## src/rtl/gpio_irq.sv

```systemverilog
// GPIO edge-interrupt block: per-pin 2-flop synchronizer, counter debounce, and a small
// register file (LEVEL / PENDING / ENABLE / POLARITY) with a level interrupt output.
module gpio_irq #(
   parameter int unsigned WIDHT           = 5,
   parameter int unsigned DEBOUNCE_CYCLES = 4
) (
   input  logic             clk,
   input  logic             reset,
   input  logic             read,
   input  logic             write,
   input  logic [31:0]      address,
   input  logic [31:0]      write_data,
   output logic [31:0]      read_data,
   input  logic [WIDHT-1:0] gpio_in,
   output logic             irq
);

   localparam int unsigned CntW = $clog2(DEBOUNCE_CYCLES);
   localparam logic [CntW-1:0] CntMax = CntW'(DEBOUNCE_CYCLES - 1);

   typedef enum logic [1:0] {RegLevel, RegPending, RegEnable, RegPolarity} reg_sel_e;

   reg_sel_e         sel;
   logic [WIDHT-1:0] s1_q, s2_q;
   logic [WIDHT-1:0] db_q, db_d;
   logic [CntW-1:0]  cnt_q [WIDHT];
   logic [CntW-1:0]  cnt_d [WIDHT];
   logic [WIDHT-1:0] pending_q, pending_d;
   logic [WIDHT-1:0] enable_q, enable_d;
   logic [WIDHT-1:0] polarity_q, polarity_d;
   logic [WIDHT-1:0] set_evt, clr_mask, rd_reg;
   logic             unused_bus;

   assign sel = reg_sel_e'(address[3:2]);
   assign unused_bus = ^{address[31:4], address[1:0], write_data};

   // A pin's level is accepted once s2 has disagreed with db for DEBOUNCE_CYCLES edges in a row.
   always_comb begin
      db_d = db_q;
      for (int i = 0; i < int'(WIDHT); i++) begin
         cnt_d[i] = '0;
         if (s2_q[i] != db_q[i]) begin
            if (cnt_q[i] == CntMax) begin
               db_d[i] = s2_q[i];
            end else begin
               cnt_d[i] = cnt_q[i] + 1'b1;
            end
         end
      end
   end

   // POLARITY 0 flags a 0->1 change, 1 flags a 1->0 change.
   assign set_evt = (db_d ^ db_q) & (db_d ^ polarity_q);

   always_comb begin
      clr_mask   = '0;
      enable_d   = enable_q;
      polarity_d = polarity_q;
      if (write) begin
         unique case (sel)
            RegPending:  clr_mask   = write_data[WIDHT-1:0];
            RegEnable:   enable_d   = write_data[WIDHT-1:0];
            RegPolarity: polarity_d = write_data[WIDHT-1:0];
            default:     ;
         endcase
      end
      // A new event beats a same-cycle clear.
      pending_d = (pending_q & ~clr_mask) | set_evt;
   end

   always_comb begin
      rd_reg = '0;
      if (read) begin
         unique case (sel)
            RegLevel:    rd_reg = db_q;
            RegPending:  rd_reg = pending_q;
            RegEnable:   rd_reg = enable_q;
            RegPolarity: rd_reg = polarity_q;
            default:     rd_reg = '0;
         endcase
      end
      read_data = 32'(rd_reg);
   end

   assign irq = |(pending_q & enable_q);

   always_ff @(posedge clk or negedge reset) begin
      if (!reset) begin
         s1_q       <= '0;
         s2_q       <= '0;
         db_q       <= '0;
         cnt_q      <= '{default: '0};
         pending_q  <= '0;
         enable_q   <= '0;
         polarity_q <= '0;
      end else begin
         s1_q       <= gpio_in;
         s2_q       <= s1_q;
         db_q       <= db_d;
         cnt_q      <= cnt_d;
         pending_q  <= pending_d;
         enable_q   <= enable_d;
         polarity_q <= polarity_d;
      end
   end

endmodule

```

## config.mk

```make
export PLATFORM = asap7
export DESIGN_NAME = gpio_irq
export DESIGN_NICKNAME = d
export VERILOG_FILES = /design/src/rtl/gpio_irq.sv
export SDC_FILE = /design/constraint.sdc
export NUM_CORES = 1
export LEC_CHECK = 0
export BUFFER_PORTS_ARGS = -buffer_cell BUFx2_ASAP7_75t_R
export CAP_MARGIN = 20
export CORE_MARGIN = 1
export CORE_UTILIZATION = 30
export CORNER = TC
export DETAILED_ROUTE_END_ITERATION = 8
export GPL_TIMING_DRIVEN = 1
export PLACE_DENSITY = 0.54
export SYNTH_ARGS = -nofsm -noshare
export SYNTH_HDL_FRONTEND = slang
export SYNTH_SLANG_ARGS = --single-unit
```

## constraint.sdc

```tcl
# times in ps, capacitances in fF
create_clock -name clk -period 390 [get_ports clk]
set_input_delay 78 -clock clk [delete_from_list [all_inputs] [get_ports clk]]
set_output_delay 78 -clock clk [all_outputs]
set_load 0.5 [all_outputs]
```

## asap7_excerpts/config.mk

```make
# Excerpt of asap7/config.mk
# The design's config.mk overrides what is set with ?=.
export DONT_USE_CELLS          = *x1p*_ASAP7* *xp*_ASAP7*
export DONT_USE_CELLS          += SDF* ICG*
export MIN_ROUTING_LAYER       ?= M2
export MIN_CLK_ROUTING_LAYER   ?= M4
export MAX_ROUTING_LAYER       ?= M7
```

## asap7_excerpts/tech.lef

```lef
# Excerpt of asap7/lef/asap7_tech_1x_201209.lef
LAYER M2
  TYPE ROUTING ;
  DIRECTION HORIZONTAL ;
  WIDTH 0.018 ;
  PITCH 0.045 0.036 ;
END M2
LAYER M3
  TYPE ROUTING ;
  DIRECTION VERTICAL ;
  PITCH 0.036 ;
  WIDTH 0.018 ;
END M3
LAYER M4
  TYPE ROUTING ;
  DIRECTION HORIZONTAL ;
  PITCH 0.048 ;
  WIDTH 0.024 ;
END M4
LAYER M5
  TYPE ROUTING ;
  DIRECTION VERTICAL ;
  PITCH 0.048 ;
  WIDTH 0.024 ;
END M5
LAYER M6
  TYPE ROUTING ;
  DIRECTION HORIZONTAL ;
  PITCH 0.064 ;
  WIDTH 0.032 ;
END M6
LAYER M7
  TYPE ROUTING ;
  DIRECTION VERTICAL ;
  PITCH 0.064 ;
  WIDTH 0.032 ;
  TYPE ROUTING ;
  DIRECTION VERTICAL ;
END M7
# Excerpt of asap7/lef/asap7sc7p5t_28_R_1x_220121a.lef
SITE asap7sc7p5t
  CLASS CORE ;
  SIZE 0.054 BY 0.270 ;
END asap7sc7p5t
```

## asap7_excerpts/setRC.tcl

```tcl
# Excerpt of asap7/setRC.tcl
# kohm/um and fF/um, for estimates until the routed wires are extracted.
set_layer_rc -layer M2 -resistance 4.62311E-02 -capacitance 1.84542E-01
set_layer_rc -layer M3 -resistance 3.63251E-02 -capacitance 1.53955E-01
set_layer_rc -layer M4 -resistance 2.03083E-02 -capacitance 1.89434E-01
set_layer_rc -layer M5 -resistance 1.93005E-02 -capacitance 1.71593E-01
set_layer_rc -layer M6 -resistance 1.18619E-02 -capacitance 1.76146E-01
set_layer_rc -layer M7 -resistance 1.25311E-02 -capacitance 1.47030E-01
set_wire_rc -signal -resistance 3.23151E-02 -capacitance 1.73323E-01
set_wire_rc -clock -resistance 5.13971E-02 -capacitance 1.44549E-01
```

## asap7_excerpts/cells.lib

```liberty
/* Parts of the Liberty data used for synthesis and timing (excerpt, values as in the source). It
   holds, for a selection of cell families, the type with the most total area after synthesis of the
   first run. Some cells of the worst setup path after synthesis of the first run are included.
   Delay tables are given for some arcs of that path. Where several tables fit an arc's edges, the
   slowest sets its delay; tables that set no delay on this path are left out. Units and nominal
   conditions, the same in each file, are given once. Everything else is left out. */
/* asap7/lib/NLDM/asap7sc7p5t_AO_RVT_TT_nldm_211120.lib.gz */
library (asap7sc7p5t_AO_RVT_TT_nldm_211120) {
  delay_model : table_lookup;
  capacitive_load_unit (1,ff);
  leakage_power_unit : "1pW";
  time_unit : "1ps";
  voltage_unit : "1V";
  input_threshold_pct_fall : 50;
  input_threshold_pct_rise : 50;
  nom_temperature : 25;
  nom_voltage : 0.7;
  output_threshold_pct_fall : 50;
  output_threshold_pct_rise : 50;
  slew_lower_threshold_pct_fall : 10;
  slew_lower_threshold_pct_rise : 10;
  slew_upper_threshold_pct_fall : 90;
  slew_upper_threshold_pct_rise : 90;
  operating_conditions (PVT_0P7V_25C) {
    process : 1;
    temperature : 25;
    voltage : 0.7;
  }
  lu_table_template (delay_template_7x7_x1) {
    variable_1 : input_net_transition;
    variable_2 : total_output_net_capacitance;
  }
  cell (AO221x1_ASAP7_75t_R) {
    area : 0.1458;
    pin (Y) {
      direction : output;
      function : "(A1 * A2) + (B1 * B2) + (C)";
      timing () {
        related_pin : "B1";
        timing_sense : positive_unate;
        timing_type : combinational;
        when : "(A1 * !A2 * B2 * !C)";
        cell_fall (delay_template_7x7_x1) {
          index_1 ("5, 10, 20, 40, 80, 160, 320");
          index_2 ("0.72, 1.44, 2.88, 5.76, 11.52, 23.04, 46.08");
          values ( \
            "26.8855, 30.4785, 36.3988, 46.6858, 65.8025, 103.277, 177.973", \
            "28.1389, 31.7204, 37.649, 47.9072, 67.0472, 104.522, 179.218", \
            "30.8034, 34.3809, 40.309, 50.6063, 69.7396, 107.217, 181.914", \
            "36.5942, 40.2273, 46.1038, 56.44, 75.547, 113.018, 187.709", \
            "44.5394, 48.2305, 54.4412, 64.9621, 84.3403, 121.848, 196.551", \
            "55.5984, 59.5933, 65.8996, 76.4503, 95.9521, 133.813, 208.627", \
            "70.2186, 74.693, 81.4212, 92.3524, 111.792, 149.34, 224.652" \
          );
        }
      }
    }
    pin (A1) {
      direction : input;
      capacitance : 0.47191;
      rise_capacitance : 0.464921;
      fall_capacitance : 0.47191;
    }
    pin (A2) {
      direction : input;
      capacitance : 0.437606;
      rise_capacitance : 0.435392;
      fall_capacitance : 0.437606;
    }
    pin (B1) {
      direction : input;
      capacitance : 0.517836;
      rise_capacitance : 0.517645;
      fall_capacitance : 0.517836;
    }
    pin (B2) {
      direction : input;
      capacitance : 0.484954;
      rise_capacitance : 0.484954;
      fall_capacitance : 0.479405;
    }
    pin (C) {
      direction : input;
      capacitance : 0.481658;
      rise_capacitance : 0.475252;
      fall_capacitance : 0.481658;
    }
  }
}
/* asap7/lib/NLDM/asap7sc7p5t_INVBUF_RVT_TT_nldm_220122.lib.gz */
library (asap7sc7p5t_INVBUF_RVT_TT_nldm_211120) {
  lu_table_template (delay_template_7x7_x1) {
    variable_1 : input_net_transition;
    variable_2 : total_output_net_capacitance;
  }
  cell (BUFx2_ASAP7_75t_R) {
    area : 0.0729;
    leakage_power () {
      value : 136.426;
    }
    pin (Y) {
      direction : output;
      function : "A";
    }
    pin (A) {
      direction : input;
      capacitance : 0.534279;
      rise_capacitance : 0.534279;
      fall_capacitance : 0.53423;
    }
  }
  cell (BUFx6f_ASAP7_75t_R) {
    area : 0.1458;
    pin (Y) {
      direction : output;
      function : "A";
      timing () {
        related_pin : "A";
        timing_sense : positive_unate;
        timing_type : combinational;
        cell_fall (delay_template_7x7_x1) {
          index_1 ("5, 10, 20, 40, 80, 160, 320");
          index_2 ("2.88, 5.76, 11.52, 23.04, 46.08, 92.16, 184.32");
          values ( \
            "15.8558, 18.1043, 21.8641, 28.5753, 41.4033, 66.7055, 117.228", \
            "17.6858, 19.9362, 23.7036, 30.4251, 43.2495, 68.5685, 119.083", \
            "21.2604, 23.4789, 27.2467, 33.9522, 46.7578, 72.028, 122.543", \
            "27.2737, 29.6023, 33.501, 40.2615, 53.0502, 78.4474, 128.971", \
            "35.5785, 38.1133, 42.1747, 49.1103, 61.9839, 87.2891, 137.748", \
            "46.8189, 49.6562, 54.0969, 61.3466, 74.2953, 99.6163, 150.213", \
            "62.2754, 65.5446, 70.569, 78.3292, 91.6669, 116.761, 167" \
          );
        }
      }
    }
    pin (A) {
      direction : input;
      capacitance : 1.20287;
      rise_capacitance : 1.20169;
      fall_capacitance : 1.20287;
    }
  }
}
/* asap7/lib/NLDM/asap7sc7p5t_SEQ_RVT_TT_nldm_220123.lib */
library (asap7sc7p5t_SEQ_RVT_TT_nldm_220123) {
  cell (DFFASRHQNx1_ASAP7_75t_R) {
    area : 0.37908;
    leakage_power () {
      value : 288.555;
    }
    pin (QN) {
      direction : output;
      function : "IQN";
    }
    pin (CLK) {
      direction : input;
      capacitance : 0.462899;
      rise_capacitance : 0.462899;
      fall_capacitance : 0.461096;
    }
    pin (D) {
      direction : input;
      capacitance : 0.561679;
      rise_capacitance : 0.561679;
      fall_capacitance : 0.558755;
    }
    pin (RESETN) {
      direction : input;
      capacitance : 0.73979;
      rise_capacitance : 0.73979;
      fall_capacitance : 0.737324;
    }
    pin (SETN) {
      direction : input;
      capacitance : 1.07945;
      rise_capacitance : 1.07724;
      fall_capacitance : 1.07945;
    }
    ff (IQN,IQNN) {
      clear : "!SETN";
      clocked_on : "CLK";
      next_state : "!D";
      preset : "!RESETN";
    }
  }
}
/* asap7/lib/NLDM/asap7sc7p5t_SIMPLE_RVT_TT_nldm_211120.lib.gz */
library (asap7sc7p5t_SIMPLE_RVT_TT_nldm_211120) {
  lu_table_template (delay_template_7x7_x1) {
    variable_1 : input_net_transition;
    variable_2 : total_output_net_capacitance;
  }
  cell (AND2x4_ASAP7_75t_R) {
    area : 0.1458;
    pin (Y) {
      direction : output;
      function : "(A * B)";
      timing () {
        related_pin : "A";
        timing_sense : positive_unate;
        timing_type : combinational;
        cell_fall (delay_template_7x7_x1) {
          index_1 ("5, 10, 20, 40, 80, 160, 320");
          index_2 ("2.88, 5.76, 11.52, 23.04, 46.08, 92.16, 184.32");
          values ( \
            "19.2919, 22.3736, 27.6542, 37.3684, 56.2823, 93.8755, 168.938", \
            "21.0385, 24.1266, 29.4089, 39.1253, 58.0468, 95.6436, 170.705", \
            "24.7494, 27.8549, 33.1097, 42.8362, 61.7515, 99.3478, 174.413", \
            "31.4456, 34.5488, 39.899, 49.642, 68.5522, 106.17, 181.228", \
            "40.9609, 44.3947, 49.9435, 59.8441, 78.7816, 116.308, 191.364", \
            "54.641, 58.378, 64.2611, 74.2872, 93.2623, 130.94, 205.854", \
            "73.4681, 77.7705, 84.2527, 94.7185, 113.777, 151.309, 226.454" \
          );
        }
      }
    }
    pin (A) {
      direction : input;
      capacitance : 1.02282;
      rise_capacitance : 1.02282;
      fall_capacitance : 1.00014;
    }
    pin (B) {
      direction : input;
      capacitance : 0.986417;
      rise_capacitance : 0.98545;
      fall_capacitance : 0.986417;
    }
  }
  cell (NOR2x1_ASAP7_75t_R) {
    area : 0.08748;
    leakage_power () {
      value : 82.0628;
    }
    pin (Y) {
      direction : output;
      function : "(!A * !B)";
    }
    pin (A) {
      direction : input;
      capacitance : 1.00136;
      rise_capacitance : 0.963743;
      fall_capacitance : 1.00136;
    }
    pin (B) {
      direction : input;
      capacitance : 1.01718;
      rise_capacitance : 1.01718;
      fall_capacitance : 1.01471;
    }
  }
  cell (XOR2x2_ASAP7_75t_R) {
    area : 0.16038;
    leakage_power () {
      value : 239.295;
    }
    pin (Y) {
      direction : output;
      function : "(A * !B) + (!A * B)";
    }
    pin (A) {
      direction : input;
      capacitance : 0.920837;
      rise_capacitance : 0.839147;
      fall_capacitance : 0.920837;
    }
    pin (B) {
      direction : input;
      capacitance : 0.972031;
      rise_capacitance : 0.972031;
      fall_capacitance : 0.964337;
    }
  }
}
```

Use of the excerpt's cells after synthesis of the first run
Instances and area: DFFASRHQNx1 (number 40, total area 15.163 sq um); BUFx2 (number 27, total area 1.968 sq um); NOR2x1 (number 19, total area 1.662 sq um); XOR2x2 (number 10, total area 1.604 sq um); AO221x1 (number 5, total area 0.729 sq um); AND2x4 (number 3, total area 0.437 sq um); BUFx6f (number 2, total area 0.292 sq um); types not in the excerpt (16) (number 89, total area 7.975 sq um); total (number 195, total area 29.831 sq um).

Cell delays on the worst setup path before layout of the first run
No wires, ideal clock.

Path type: input to output. Arrival at the input port: 78.0 ps.

Arcs: BUFx6f (arc A -> Y, transitions fall -> fall, input slew 0.0 ps, fanout 9, load capacitance 6.76 fF, cell delay 16.9 ps, output arrival 94.9 ps); AND2x4 (arc A -> Y, transitions fall -> fall, input slew 12.4 ps, fanout 1, load capacitance 0.57 fF, cell delay 19.4 ps, output arrival 114.4 ps); AO21x1 (arc B -> Y, transitions fall -> fall, input slew 7.1 ps, fanout 1, load capacitance 0.52 fF, cell delay 20.5 ps, output arrival 134.8 ps); AO221x1 (arc B1 -> Y, transitions fall -> fall, input slew 9.2 ps, fanout 1, load capacitance 1.13 fF, cell delay 30.0 ps, output arrival 164.8 ps); AOI21x1 (arc B -> Y, transitions fall -> rise, input slew 15.2 ps, fanout 1, load capacitance 0.50 fF, cell delay 12.4 ps, output arrival 177.2 ps).

Arrival: 177.2 ps. Data required time: 312.0 ps. Slack: 134.8 ps.

==> results of run 1 <==
[critical path: cells and delay by family (launching register included)]
family,cells,cell delay [ps]
simple gates,1,29
compound gates,3,64
buf+inv,1,19
flops,1,83
[state kept, by name, summed over array words and instances, names as in the netlist]
signal and cells:
db_q 5, cnt_q 10, polarity_q 5, s1_q 5
enable_q 5, pending_q 5, s2_q 5
[power by group]
group / internal (mW) / total, mW / switching (mW)
Clock: 0.0274 / 0.0666 / 0.0392
Combinational: 0.0854 / 0.132 / 0.0467
Sequential: 0.151 / 0.192 / 0.0413
Total: 0.264 / 0.391 / 0.127
[per-stage QoR]
| step | instance area, um^2 | hold WS [ps] | cells | total power [mW] |
|---|---|---|---|---|
| floorplan | 32.7 | 46.6 | 260 | 0.311 |
| global placement | 34.0 | 46.9 | 324 | 0.328 |
| detailed placement | 34.0 | 46.9 | 324 | 0.330 |
| CTS | 34.8 | 15.0 | 332 | 0.395 |
| global route | 34.8 | 11.9 | 332 | 0.409 |
| finish | 34.8 | 17.9 | 332 | 0.391 |
[layout make-up]
class                   instances  area [um^2]
well taps                      72         2.10
inverters                      15        0.671
multi-input cells             109         11.6
flip-flops and latches         40         15.2
repair buffers                 21         1.53
clock buffers                   7        0.642
fillers                       502         61.8
clock inverters                 1       0.0729
tie cells                      67         2.93
[routing by layer]
metal  vias up  GRT usage [%]  part of all wire (%)
M5           0           1.50                   4.4
M4          29           2.16                   7.5
M1         671              -                     -
M6           0              0                     0
M3          74           7.68                    46
M7           -              0                     0
M2         946           9.40                    42
[synth_stat cells, drive strengths merged]
library cell,instances
TIELO,1
OR2,4
AND2,14
OA22,1
OA211,4
AND3,6
BUF,29
NOR2,19
OA222,1
INV,15
DFFASRHQN,40
NAND2,8
AOI21,11
XOR2,10
AO21,15
TIEHI,1
AO221,5
OA21,11
[cells by family after synthesis]
logic type	after synthesis	synth area share (%)
AND/OR/NAND/NOR	51	16.1
flip-flops	40	50.8
buffers and inverters	44	9.82
XOR/XNOR	10	5.38
AO/OA/AOI/OAI	48	17.5
other	2	0.293
[final timing paths]
check                                   start           end  slack, ps
worst max-delay path            polarity_q[0]  read_data[0]         64
worst min-delay path               gpio_in[3]       s1_q[3]         18
worst max register to register        s2_q[0]  pending_q[0]        220
worst min register to register        s1_q[1]       s2_q[1]         39
max in group asynchronous               reset       db_q[2]        301
min in group asynchronous               reset       db_q[0]         52
==> results_dict.tcl, run 1 <==
set metrics [dict create \
    status "complete, no violations" \
    syn_area_um2 29.8 \
    fmax_ghz 3.06 \
    finalWirelength_um 477 \
    hold_path_depth 1 \
    dieArea_um2 143 \
    post_cts_resize_count 0 \
    first_pass_iters 3 \
    route.m3.wl_um 219 \
    syn2layout_area_growth_pct 16.5 \
    dieWidth_um 12.0 \
    crit_chain "AND2x4 > AO21x1 > AO221x1 > AOI21x1 > BUFx2" \
    synthCells 195 \
    final_nets 332 \
    wl_m4_um 36 \
    io_buffers 21 \
    finalCritPeriodShare_pct 83.7 \
    drtIter0Drc 38 \
    ir_worst_vdd_mv 2.45 \
    ys_seq_area_share_pct 50.8 \
    tritoncts "done" \
    yosys.area.top_type "DFFASRHQNx1" \
    hpwl_um 357 \
    cts_setup_buffers 0 \
    h-tree-depth 2 \
    viasPerCell 5.18 \
    final_cell_mix "DFFASRHQNx1, TIEHIx1, TIELOx1, BUFx2, NOR2x1" \
    drc 0 \
    hold_buffers 0 \
    cp_slowest_cell "DFFASRHQNx1" \
    crit_path_end_kind "primary output" \
    rows 36 \
    fin_ws_ps 63.7 \
    cts.sinks 40 \
    clockBufferDepth 2 \
    max_slew_margin_pct 45.3 \
    antenna_cells 0 \
    skew_ps 4.91 \
    avgSynthCellArea_um2 0.153 \
    synth_top_area_share_pct 50.8 \
    vias 1720 \
    ys_warn_count 1 \
    p_leak_nw 19.1 \
    hp-class "input pin to register" \
    rsz0062_at_grt "no" \
    ios 106 \
    grt_pass1_vias 1631 \
    setup.worst_path.class "register to primary output" \
    crit_path_max_incr_delay_ps 83 \
    maxCapViolCount 0 \
    start_util_pct 30.9 \
    grt_overflow 0 \
    grt_use_total_pct 4.20 \
    drive_gt1_share_pct 29.6 \
    power.density_nw_per_um2 11200 \
    clk_root_buffer_cell "BUFx2" \
    r2r_cells 4 \
    routabilityCongestion 0.497 \
    utilization_pct 36.0 \
    grt_start_max_net_pins 41 \
    numCtsBuffers 5 \
    tns_ps 0 \
    dpl_worst_slack_ps 88.2 \
    synth.distinct_cells 23 \
    coreArea_um2 96.6 \
    crit_path_start_kind "register" \
    hold_viol 0 \
    m2Wirelength_um 200 \
    slew_violations 0 \
    path_max_fanout 4 \
    tightestPinTransition_ps 175 \
    post_drt_wl_per_cell_um 1.44 \
    clock_latency_ps 53 \
    grt_pass1_wl_um 787 \
    crit_arrival_ps 248 \
    synth_seq_cells 40 \
    antenna_left 0 \
    die_y_um 12.0 \
    worstPathRequired_ps 312 \
    min_period_ps 326 \
    setup_viol 0 \
    clk_pin_slew_worst_paths_ps 37 \
    synth.area.top_cells "DFFASRHQNx1, BUFx2, NOR2x1" \
]
No activity file was read; power rests on OpenSTA's default activity.
==> run 2, diff against run 1 <==
Settings changed: PLACE_DENSITY 0.54 to 0.56.
Clock period 390 ps to 300 ps, I/O delays scaled along.
==> run 2 against run 1 <==
Clock-buffer cell count did not move. Clock skew rose by 0.11 ps. Register-to-register slack got worse by 90 ps.
==> results_dict.tcl, run 2 (synthesis results as in run 1) <==
set metrics [dict create \
    coreArea_um2 96.6 \
    rsz0062_at_grt "yes" \
    min_to "s1_q[1]" \
    viasPerCell 5.35 \
    hp-start "gpio_in[1]" \
    regMostFlops "cnt_q" \
    place_inst 324 \
    final_cell_mix "DFFASRHQNx1, TIEHIx1, BUFx2, TIELOx1, NOR2x1" \
    grt_overflow 0 \
    dieArea_um2 143 \
    clk_pin_slew_worst_paths_ps 37 \
    finalNonFillerCells 338 \
    hold_viol 0 \
    drtIter0Drc 7 \
    die_y_um 12.0 \
    vias 1807 \
    clock_latency_ps 54 \
    worstPathRequired_ps 240 \
    antenna_cells 0 \
    min_period_ps 293 \
    finalCritPeriodShare_pct 97.5 \
    hp-class "input pin to register" \
    use_m2_pct 9.36 \
    clockBufferDepth 2 \
    hold_path_depth 2 \
    grtUsagem4_pct 2.24 \
    tns_ps 0 \
    setup_viol 0 \
    crit_arrival_ps 233 \
    syn2layout_area_growth_pct 18.3 \
    h-tree-depth 2 \
    r2r_cells 4 \
    crit_path_end_kind "primary output" \
    regArea_um2 15.2 \
    hpwl_um 358 \
    routabilityCongestion 0.504 \
    cts.sinks 40 \
    numCtsBuffers 5 \
    crit-reg2reg-launch "s2_q[0]" \
    grt_start_max_net_pins 41 \
    drc 0 \
    finalWirelength_um 490 \
    r2r_end "pending_q[0]" \
    crit_chain "AND2x4 > AO21x1 > AO221x1 > AOI21x1 > BUFx3" \
    tritoncts "done" \
    skew_ps 5.02 \
    m3_usage_pct 8.18 \
    ios 106 \
    rows 36 \
    crit_path_max_incr_delay_ps 71 \
    fmax_ghz 3.42 \
    first_pass_iters 2 \
    grt_pass1_wl_um 809 \
    cp_slowest_cell "DFFASRHQNx1" \
    drive_gt1_share_pct 31.2 \
    io_buffers 21 \
    final_nets 338 \
    multiInputGateArea_um2 11.6 \
    start_util_pct 30.9 \
    reg2reg_slack_ps 131 \
    power.density_nw_per_um2 14600 \
    grt_pass1_vias 1770 \
    crit_path_start_kind "register" \
    path_max_fanout 2 \
    grt_use_total_pct 4.33 \
    p_leak_nw 19.7 \
    setup.worst_path.class "register to primary output" \
    post_drt_wl_per_cell_um 1.45 \
    top_usage_layer "M2" \
    clk_root_buffer_cell "BUFx2" \
    status "complete, no violations" \
    slew_violations 0 \
    ir_worst_vdd_mv 3.07 \
    maxCapViolCount 0 \
    max_slew_margin_pct 43.6 \
    n_fill_cell 497 \
    largest_reg_flops 10 \
    tightestPinTransition_ps 180 \
    antenna_left 0 \
    dieWidth_um 12.0 \
    utilization_pct 36.5 \
]
-- run 2: worst max path at each step --
stage	end	from	slack, ps
after global routing	read_data[0]	polarity_q[0]	-3
after detailed placement	read_data[2]	address[2]	33
after global placement	read_data[4]	address[2]	35
after CTS	read_data[0]	polarity_q[0]	6
final	read_data[0]	polarity_q[0]	7
after floorplan	read_data[0]	polarity_q[0]	81
-- run 2: worst max-delay path, delay by kind of cell (launching register included) --
family,cells,cell delay [ps]
AO/OA/AOI/OAI,3,64
flip-flops,1,71
AND/OR/NAND/NOR,1,25
buffers and inverters,1,18
-- run 2: power breakdown --
part	internal (mW)	leakage, nW	total (mW)	switching [mW]
combinational	0.113	11.8	0.175	0.0624
clock	0.0406	0.895	0.0923	0.0516
sequential	0.196	6.99	0.249	0.0534
-- run 2: layout make-up --
type	instances	area share (%)
sequential	40	43.0
multi-input combinational	109	33.0
tie	67	8.30
tap	72	5.95
timing repair buffer	27	5.66
clock buffer	7	2.02
inverter	15	1.90
clock inverter	1	0.207
-- run 2: per-stage QoR --
stage | setup slack [ps] | total power [mW] | instance area (um^2) | hold slack [ps]
after global placement | 34.7 | 0.426 | 34.0 | 46.9
after global routing | -3.35 | 0.538 | 35.3 | 11.3
after CTS | 5.55 | 0.521 | 35.3 | 15.0
after detailed placement | 33.4 | 0.429 | 34.0 | 47.0
after floorplan | 80.7 | 0.405 | 32.7 | 38.8
final | 7.48 | 0.517 | 35.3 | 15.9
-- run 2: what timing repair did --
item | CTS | global route
setup buffers | 1 | 0
resized for setup | 0 | 1
endpoints found under the hold margin | 5 | 0
setup endpoints to repair | 1 | 1
hold buffers | 5 | 0
-- run 2: metal layers --
layer	wire, um	vias to the layer above
M3	230	85
M2	197	1008
M1	-	683
M5	21	0
M7	0	-
M6	0	0
M4	40	31
==> run 3, diff against run 2 <==
Settings changed: CORE_ASPECT_RATIO set to 1.25.
==> run 3 against run 2 <==
Worst hold slack better by 3.3 ps. Combinational power hardly changed. Cell count is 2.4% higher. First-iteration DRC count grew to 7.3 times the previous value. Wire length is 2.7% lower. Total power is 2.4% higher. Maximum frequency is 0.57% higher. Critical endpoint unchanged.
==> results_dict.tcl, run 3 (synthesis results as in run 1) <==
set metrics [dict create \
    status "complete, no violations" \
    setup.worst_path.class "register to primary output" \
    grt_overflow 0 \
    post_drt_wl_per_cell_um 1.38 \
    crit_chain "AND2x4 > AO21x1 > AO221x1 > AOI21x1 > BUFx3" \
    dieWidth_um 10.9 \
    power.density_nw_per_um2 14800 \
    h-tree-depth 2 \
    largest_reg_flops 10 \
    n_fill_cell 498 \
    hold_viol 0 \
    start_util_pct 31.2 \
    multiInputGateArea_um2 11.6 \
    grt_pass1_vias 1751 \
    hold_ws_ps 19.3 \
    finalWirelength_um 477 \
    skew_ps 3.35 \
    numCtsBuffers 5 \
    grt_pass1_wl_um 811 \
    tightestPinTransition_ps 181 \
    fin_area_um2 35.7 \
    crit_arrival_ps 231 \
    tritoncts "done" \
    cts.sinks 40 \
    ios 106 \
    coreArea_um2 95.6 \
    clock_latency_ps 56 \
    antenna_left 0 \
    power.total_mw 0.529 \
    ir_worst_vdd_mv 2.75 \
    drive_gt1_share_pct 31.2 \
    vias 1741 \
    crit_path_end_kind "primary output" \
    placed_area_um2 34.3 \
    dpl_worst_slack_ps 37.5 \
    regArea_um2 15.2 \
    rsz0062_at_grt "yes" \
    viasPerCell 5.03 \
    final_nets 338 \
    hpwl_um 354 \
    cp_slowest_cell "DFFASRHQNx1" \
    rows 40 \
    routabilityCongestion 0.513 \
    die_y_um 13.1 \
    drtIter0Drc 51 \
    dieArea_um2 144 \
    p_leak_nw 20.0 \
    grt_use_total_pct 4.41 \
    min_period_ps 291 \
    worstPathRequired_ps 240 \
    clk_pin_slew_worst_paths_ps 23 \
    utilization_pct 37.3 \
    maxCapViolCount 0 \
    finalCritPeriodShare_pct 97.0 \
    drc 0 \
    clk_root_buffer_cell "BUFx4" \
    regMostFlops "cnt_q" \
    fmax_ghz 3.44 \
    fin_ws_ps 9.15 \
    hp-class "input pin to register" \
    antenna_cells 0 \
    syn2layout_area_growth_pct 19.6 \
    crit_path_max_incr_delay_ps 67 \
    setup_viol 0 \
    path_max_fanout 2 \
    io_buffers 21 \
    max_slew_margin_pct 43.5 \
    crit_path_start_kind "register" \
    first_pass_iters 2 \
    grt_start_max_net_pins 41 \
    slew_violations 0 \
    clockBufferDepth 2 \
    final_cell_mix "DFFASRHQNx1, TIEHIx1, TIELOx1, BUFx2, NOR2x1" \
]
-- run 3: changes by cell type in the layout (fill, tap and decap cells not counted) --
cell | before | now
BUFx2 | 30 | 25
BUFx4 | 0 | 5
-- run 3: per-layer routing --
metal / up-vias / wire (um) / global-route usage (%)
M6: 0 / 0 / 0
M3: 70 / 224 / 8.31
M2: 960 / 185 / 9.04
M5: 0 / 27 / 2.56
M4: 28 / 39 / 1.88
M7: - / 0 / 0
M1: 683 / - / -
-- run 3: worst paths after layout --
kind	depth (start not counted)	slack, ps	to	from
max	5	9	read_data[0]	polarity_q[0]
max in group asynchronous	1	229	s1_q[1]	reset
min in group asynchronous	1	29	s2_q[0]	reset
max reg2reg	4	132	pending_q[0]	s2_q[0]
min	2	19	s1_q[0]	gpio_in[0]
min reg2reg	1	43	s2_q[1]	s1_q[1]
-- run 3: repair_timing --
item                                    4_1_cts  5_1_grt
resized for setup                             0        1
hold buffers                                  0        5
setup buffers                                 1        0
hold endpoints to repair                      0        5
gates cloned                                  0        0
endpoints found under the setup margin        1        1
-- run 3: where the power goes --
group | switching, mW | total (mW) | internal, mW
registers | 0.0532 | 0.250 | 0.197
logic | 0.0622 | 0.175 | 0.113
clock network | 0.0506 | 0.104 | 0.0537
total | 0.166 | 0.529 | 0.363
-- run 3: layout make-up --
class                           instances  area share [%]
Tie cell                               67            8.21
Clock buffer                            7            2.41
Timing Repair Buffer                   27            5.60
Multi-Input combinational cell        109            32.7
Tap cell                               80            6.54
Sequential cell                        40            42.5
Inverter                               15            1.88
Clock inverter                          1           0.204
-- run 3: critical path, delay by kind of cell (launching register included) --
| kind | cells | cell delay (ps) |
|---|---|---|
| compound gates | 3 | 64 |
| buf+inv | 1 | 18 |
| flops | 1 | 67 |
| simple gates | 1 | 25 |
-- run 3: stage by stage --
step,cells,setup TNS (ps)
2_1_floorplan,260,0
3_3_place_gp,332,0
3_5_place_dp,332,0
4_1_cts,341,0
5_1_grt,346,-2.61
6_report,346,0
